**src/rtl/hidden_mul.sv**
```systemverilog
// hidden_mul: LSTM hidden-state stage, h = og * tanh(c) in signed Q5.26.
// Rounds half up, saturates to the DW-bit range, reports each result as a
// one-cycle h_vld pulse and queues it in a show-ahead FIFO for the next
// timestep's MAC.
//
// Upstream handshake (en/comp): the tanh stage raises en with tanh/og stable
// and keeps en high until it sees comp. comp rises once the result has been
// written to the FIFO and stays high until en is sampled low. Each en
// assertion yields exactly one result. While the FIFO is full the request
// is simply not taken, so en stays high until space frees up.
//
// Read side: rd_data always shows the FIFO head. rd_pop is honoured only
// when the FIFO is not empty.
module hidden_mul #(
   parameter int DW    = 32,
   parameter int FRAC  = 26,
   parameter int DEPTH = 8,
   parameter int AW    = 3
) (
   input  logic          clk,
   input  logic          rst,
   input  logic          locked,
   input  logic          en,
   input  logic [DW-1:0] tanh,
   input  logic [DW-1:0] og,
   output logic          comp,
   output logic [DW-1:0] h,
   output logic          h_vld,
   input  logic          rd_pop,
   output logic [DW-1:0] rd_data,
   output logic [AW:0]   count,
   output logic          empty,
   output logic          full,
   output logic [2:0]    o_dbg_state
);

   localparam int PW = 2 * DW;

   // Saturation limits and rounding constant, all in product width.
   localparam logic signed [PW-1:0] SAT_MAX  = (PW'(1) <<< (DW - 1)) - PW'(1);
   localparam logic signed [PW-1:0] SAT_MIN  = -(PW'(1) <<< (DW - 1));
   localparam logic signed [PW-1:0] RND_HALF = PW'(1) <<< (FRAC - 1);
   localparam logic [AW:0]          CNT_FULL = (AW + 1)'(DEPTH);

   typedef enum logic [2:0] {
      S_IDLE  = 3'd0,
      S_MUL   = 3'd1,
      S_NORM  = 3'd2,
      S_WRITE = 3'd3,
      S_ACK   = 3'd4
   } state_t;

   // Datapath and control state.
   state_t                 r_state;
   logic signed [DW-1:0]   r_t;
   logic signed [DW-1:0]   r_o;
   logic signed [PW-1:0]   r_prod;
   logic [DW-1:0]          r_h;
   logic                   r_h_vld;
   logic                   r_comp;

   // FIFO storage and bookkeeping.
   logic [DW-1:0]          r_mem [DEPTH];
   logic [AW-1:0]          r_wr_ptr;
   logic [AW-1:0]          r_rd_ptr;
   logic [AW:0]            r_count;

   // Combinational helpers.
   logic signed [PW-1:0]   w_round;
   logic signed [PW-1:0]   w_shift;
   logic [DW-1:0]          w_sat;
   logic                   w_empty;
   logic                   w_full;
   logic                   w_write;
   logic                   w_pop;

   assign w_empty = (r_count == '0);
   assign w_full  = (r_count == CNT_FULL);

   // A write happens on the edge that leaves WRITE. locked freezes the
   // whole block, so neither side of the FIFO moves while it is asserted.
   assign w_write = (r_state == S_WRITE) && !locked;
   assign w_pop   = rd_pop && !w_empty && !locked;

   // Round half up, arithmetic shift back to Q5.26, clamp to DW bits.
   always_comb begin
      w_round = r_prod + RND_HALF;
      w_shift = w_round >>> FRAC;
      w_sat   = w_shift[DW-1:0];
      if (w_shift > SAT_MAX) begin
         w_sat = SAT_MAX[DW-1:0];
      end else if (w_shift < SAT_MIN) begin
         w_sat = SAT_MIN[DW-1:0];
      end
   end

   // Handshake FSM with registered datapath and outputs.
   always_ff @(posedge clk or negedge rst) begin
      if (!rst) begin
         r_state <= S_IDLE;
         r_t     <= '0;
         r_o     <= '0;
         r_prod  <= '0;
         r_h     <= '0;
         r_h_vld <= 1'b0;
         r_comp  <= 1'b0;
      end else if (locked) begin
         // Drop any in-flight result; captured operands are don't-care.
         r_state <= S_IDLE;
         r_h     <= '0;
         r_h_vld <= 1'b0;
         r_comp  <= 1'b0;
      end else begin
         r_h_vld <= 1'b0;
         case (r_state)
            S_IDLE: begin
               r_comp <= 1'b0;
               if (en && !w_full) begin
                  r_t     <= $signed(tanh);
                  r_o     <= $signed(og);
                  r_state <= S_MUL;
               end
            end
            S_MUL: begin
               r_prod  <= r_t * r_o;
               r_state <= S_NORM;
            end
            S_NORM: begin
               r_h     <= w_sat;
               r_h_vld <= 1'b1;
               r_state <= S_WRITE;
            end
            S_WRITE: begin
               r_comp  <= 1'b1;
               r_state <= S_ACK;
            end
            S_ACK: begin
               if (!en) begin
                  r_comp  <= 1'b0;
                  r_state <= S_IDLE;
               end
            end
            default: begin
               r_comp  <= 1'b0;
               r_state <= S_IDLE;
            end
         endcase
      end
   end

   // FIFO pointers and occupancy; a simultaneous push and pop leaves the
   // count unchanged while both pointers advance.
   always_ff @(posedge clk or negedge rst) begin
      if (!rst) begin
         r_wr_ptr <= '0;
         r_rd_ptr <= '0;
         r_count  <= '0;
      end else begin
         if (w_write) begin
            r_wr_ptr <= r_wr_ptr + AW'(1);
         end
         if (w_pop) begin
            r_rd_ptr <= r_rd_ptr + AW'(1);
         end
         case ({w_write, w_pop})
            2'b10:   r_count <= r_count + (AW + 1)'(1);
            2'b01:   r_count <= r_count - (AW + 1)'(1);
            default: r_count <= r_count;
         endcase
      end
   end

   // FIFO storage; contents survive reset and locked.
   always_ff @(posedge clk) begin
      if (w_write) begin
         r_mem[r_wr_ptr] <= r_h;
      end
   end

   assign comp        = r_comp;
   assign h           = r_h;
   assign h_vld       = r_h_vld;
   assign rd_data     = r_mem[r_rd_ptr];
   assign count       = r_count;
   assign empty       = w_empty;
   assign full        = w_full;
   assign o_dbg_state = r_state;

endmodule

```
**config.mk**
```make
export PLATFORM = ihp-sg13g2
export DESIGN_NAME = hidden_mul
export DESIGN_NICKNAME = d
export VERILOG_FILES = /design/src/rtl/hidden_mul.sv
export SDC_FILE = /design/constraint.sdc
export NUM_CORES = 2
export LEC_CHECK = 0
export ABC_AREA = 1
export BUFFER_PORTS_ARGS = -buffer_cell sg13g2_buf_2
export CORE_MARGIN = 20
export CORE_UTILIZATION = 52
export DETAILED_ROUTE_END_ITERATION = 8
export GPL_ROUTABILITY_DRIVEN = 0
export PLACE_DENSITY = 0.68
export SYNTH_ARGS = -nofsm -noshare
export SYNTH_HDL_FRONTEND = slang
export SYNTH_SLANG_ARGS = --single-unit
```
**constraint.sdc**
```tcl
create_clock -name clk -period 5.35 [get_ports clk]
set_clock_uncertainty 0.2 [all_clocks]
set_input_delay 1.07 -clock clk [delete_from_list [all_inputs] [get_ports clk]]
set_output_delay 1.07 -clock clk [all_outputs]
set_load 0.01 [all_outputs]
```
Yosys cells after proc, flatten, opt, wreduce, memory -nomap -nowiden --
Memories as Yosys holds them, arrays and structs flattened. Cells that the tools add are included.
Storage, ports and cells: register bits 175, bits in writable memories 256, input bits 69, output and inout bits 75, logic and storage cells 62, memories 1
Cells by class: add/sub/neg operators 5, multipliers 1, magnitude comparators 2, eq/ne operators 10, mux-type cells 16, bitwise operators 1, reductions and logical operators 16
Memory list:
- r_mem | words 8, width 32, rd ports 1, clocked after Yosys merged registers in 0, wr ports 1, line 63 | logic [DW-1:0] r_mem [DEPTH];
Operator list (number):
- $mux 32 | 4
- $add 64x27->64 const B | 1
- $mul 32x32->64 | 1
- $gt 38x32->1 const B | 1
- $lt 38x32->1 const B | 1
- $pmux 3 s5 | 1
- $mux 3 | 3
- $pmux 4 s2 | 1
- $add 3x1->3 const B | 2
- $eq 3x2->1 const B | 2
- $mux 1 | 6
- $ne 3x3->1 const B | 2
- $reduce_and 2->1 | 3
- $add 4x1->4 const B | 1
- $eq 4x4->1 const B | 1
- $logic_and 1x1->1 | 4
- $logic_not 4->1 | 1
- $reduce_bool 2->1 | 2
- $sub 4x1->4 const B | 1
- $eq 3x1->1 const B | 1
- $eq 3x3->1 const B | 1
- $logic_not 1->1 | 3
- $logic_not 3->1 | 1
- $pmux 1 s3 | 1
- other kinds (6) | 6

Longest topological paths before layout --
depth after elaboration 6, mapped depth 73

Worst setup path after synthesis --
Ideal clock, no wire load.
path type register to register, start point reg r_t[7], end point reg r_prod[62], library setup time 117 ps, arrival 4215 ps, path slack 818 ps, stages on the path, launching flop included 48, clock period less this slack 4532 ps, cell sequence dfrbpq_1 > buf_16 > buf_16 > buf_16 > buf_8 > nand2_1 > xnor2_1 > xnor2_1 > xnor2_1 > xor2_1 > xor2_1 > xor2_1 > xor2_1 > xor2_1 > xor2_1 > xor2_1 > xor2_1 > xor2_1 > (+12 left out) > nand2_2 > nand2_2 > nand2_2 > nand2_2 > nand2_2 > nand2_2 > nand2_2 > nand2_2 > nand2_2 > nand2_2 > nand2_2 > nand2_2 > nand2_2 > nand2_2 > nand2_2 > nand3_1 > nand3_1 > nand2_2
Between the ends: word-level cells in the longest chain between the ends 1
Ends and longest elaborated chain:
- start, declared | line 55 | logic signed [DW-1:0] r_t;
- start signal, assigned | line 119 | r_t <= $signed(tanh);
- $mul 32x32->64 | line 125 | r_prod <= r_t * r_o;
- end signal, assigned | line 125
- end, declared | line 57 | logic signed [PW-1:0] r_prod;
No other way between the ends. A chain may end at the register's enable or synchronous reset.

Worst setup path after layout --
start point reg r_o[15], end point reg r_prod[62]
Between the ends: word-level cells in the longest chain between the ends 1
Ends and longest elaborated chain:
- start, declared | line 56 | logic signed [DW-1:0] r_o;
- start signal, assigned | line 120 | r_o <= $signed(og);
- $mul 32x32->64 | line 125
No other way between the ends.

==> flow_summary.ini <==
[layout]
fin_cells = 10400
area_delta_synth_final_pct = 7.25
fin_nets = 10500
nFillCells = 12500
n_antenna_cell = 0
drive_above_1_share_pct = 7.02

[worst_setup_path]
crit_path_max_incr_delay_ns = 0.30
cp.arrival_ns = 5.07
end_kind = register
worstSetupStartpointType = register
critPathRequiredTime_ns = 5.33
cpMostUsedCell = nand2_2
path_class = register to register
cp_max_fo = 8
critical_path.slowest_cell = dfrbpq_2

[global_routing]
grt_max_degree = 9
grt_pass1_wl_mm = 364
track_usage_pct = 11.8
gr-total-overflow = 0
grt_pass1_vias = 56100
antenna_found_initial = 2

[die]
dieHeight_um = 501
rows = 121
dieArea_um2 = 251000
io_pins = 144
n_tap_cell = 0
die_w_um = 501
initial_utilization_pct = 52.4
coreArea_um2 = 211000

[clock_tree]
clock_latency_ns = 0.34
cts_tree = done
htree_num_levels = 3
clock_path_buffers = 3
clockRootBuffer = buf_16
cts_sinks = 406
holdBufCountCts = 0
cts_made_buffers = 60
cts.clk_slew.worst_paths_ns = 0.03

[synth]
synthFlopType = dfrbpq_1
synth_top_area_share_pct = 18.0
syn_inst = 9547
netlist_top_cells_area = dfrbpq_1, xor2_1, xnor2_1
synth_area_leader_cell = dfrbpq_1
yosys_register_bits = 406
seq_area_frac_synth_pct = 18.0
ys_warn_count = 1
yosys-top-cells-count = nand2_1, xor2_1, xnor2_1
synth.distinct_cells = 37
yosysMostFrequentCell = nand2_1
syn_avg_cell_area_um2 = 11.6
syn-cell-area_um2 = 110000

[route]
drtAntennaViolNets = 0
dr.max_layer_used = Metal5
vias_per_cell = 5.74
wl_mm = 239
vias = 59700
avgRoutedWirePerCell_um = 23.0
dr.pass1.iters = 5
metal2Wirelength_mm = 128
drc = 0
drt_iter0_drc = 3262
wl_metal4_mm = 14.3
metal3_length_mm = 96.0

[sta]
fmax_mhz = 197
finalSetupViolations = 0
period_share_pct = 95.0
fin_hold_ws_ns = 0.0848
drv_fanout = 0
finalCriticalPeriod_ns = 5.08
rsz0062_at_grt = true
worst_slew_pin_slew_ns = 0.963
setup_ws_ns = 0.268
setup_tns_ns = 0
relSlewSlack_pct = 61.6
hold_violations = 0
drv_slew = 0

[status]
status = complete, no violations

[min_path]
hold_path.class = register to register

[placement]
dp_hpwl_mm = 202
io_buffers = 143
dp.cells = 10100
place_ws_ns = 0.118

[job]
drv_cap = 0
==> routing by layer <==
metal | up-vias | GRT usage (%)
Metal2 | 26400 | 30.1
Metal1 | 31600 | -
Metal4 | 20 | 0.537
Metal5 | - | 0
Metal3 | 1720 | 17.8
==> worst paths after layout <==
check,from,end,slack (ns),cells after the start
min in group asynchronous,rst,r_prod[63],0.93,1
min reg2reg,r_mem[4][0],r_mem[4][0],0.08,2
max,r_o[15],r_prod[62],0.27,51
max in group asynchronous,rst,r_o[3],3.16,4
min,r_mem[4][0],r_mem[4][0],0.08,2
max reg2reg,r_o[15],r_prod[62],0.27,51
==> layout by cell type (no fill, tap or decap), drive strengths merged <==
cell | synthesis | final
nand2 | 2044 | 2044
a21oi | 722 | 722
buf | 529 | 1134
dfrbpq | 406 | 406
nand4 | 5 | 5
tiehi | 1 | 256
nand2b | 271 | 271
o21ai | 542 | 542
inv | 892 | 893
nor2b | 247 | 247
nor2 | 759 | 759
a221oi | 52 | 52
xor2 | 1023 | 1023
nor3 | 44 | 44
mux2 | 56 | 56
xnor2 | 1020 | 1020
a22oi | 79 | 79
nand3b | 4 | 4
and2 | 245 | 245
or2 | 21 | 21
and3 | 2 | 2
a21o | 303 | 303
nor4 | 6 | 6
nand3 | 274 | 274
==> critical path: cells and delay by family (launching register included) <==
| family | cells | cell delay (ns) |
|---|---|---|
| AOI/OAI and AO/OA | 2 | 0.16 |
| xor gates and xnor gates | 14 | 2.28 |
| buffers and inverters | 3 | 0.33 |
| DFF | 1 | 0.30 |
| and+or+nand+nor | 32 | 1.66 |
==> state kept, by name, summed over array words and instances (netlist names) <==
signal and cells:
r_mem 256, r_rd_ptr 3, h_vld 1, o_dbg_state 3
r_t 32, comp 1, r_wr_ptr 3, h 32
r_o 32, count 4, r_prod 39
==> final cells by class <==
| class | count | area (um2) | area share (%) |
|---|---|---|---|
| multi-input cells | 7719 | 79100 | 66.8 |
| flip-flops and latches | 406 | 20000 | 16.9 |
| repair buffers | 1069 | 9630 | 8.13 |
| inverters | 892 | 4900 | 4.14 |
| clock buffers | 65 | 2950 | 2.49 |
| tie cells | 256 | 1860 | 1.57 |
| clock inverters | 1 | 7.26 | 0.00613 |
==> kinds of logic after synthesis <==
family / count (synthesis) / share of synthesized area [%]
and+or+nand+nor: 3922 / 28.2
xor gates and xnor gates: 2043 / 26.9
AOI/OAI and AO/OA: 1698 / 15.4
buffers and inverters: 1421 / 10.6
DFF: 406 / 18.0
muxes: 56 / 0.920
other: 1 / 0.00657
==> repair_timing <==
action,CTS,global route
endpoints found under the setup margin,2,19
resized for setup,2,220
pin swaps,1,255
setup buffers,0,195
==> stage by stage <==
stage / instance area [um2] / util [%]
after floorplan: 112000 / -
after global placement: 113000 / 53.7
after detailed placement: 113000 / 53.7
after CTS: 116000 / 55.1
after global routing: 118000 / 56.2
final: 118000 / 56.2
Power is not shown: default switching activity piles up to over one toggle a cycle in this logic, so the estimate is an artifact.
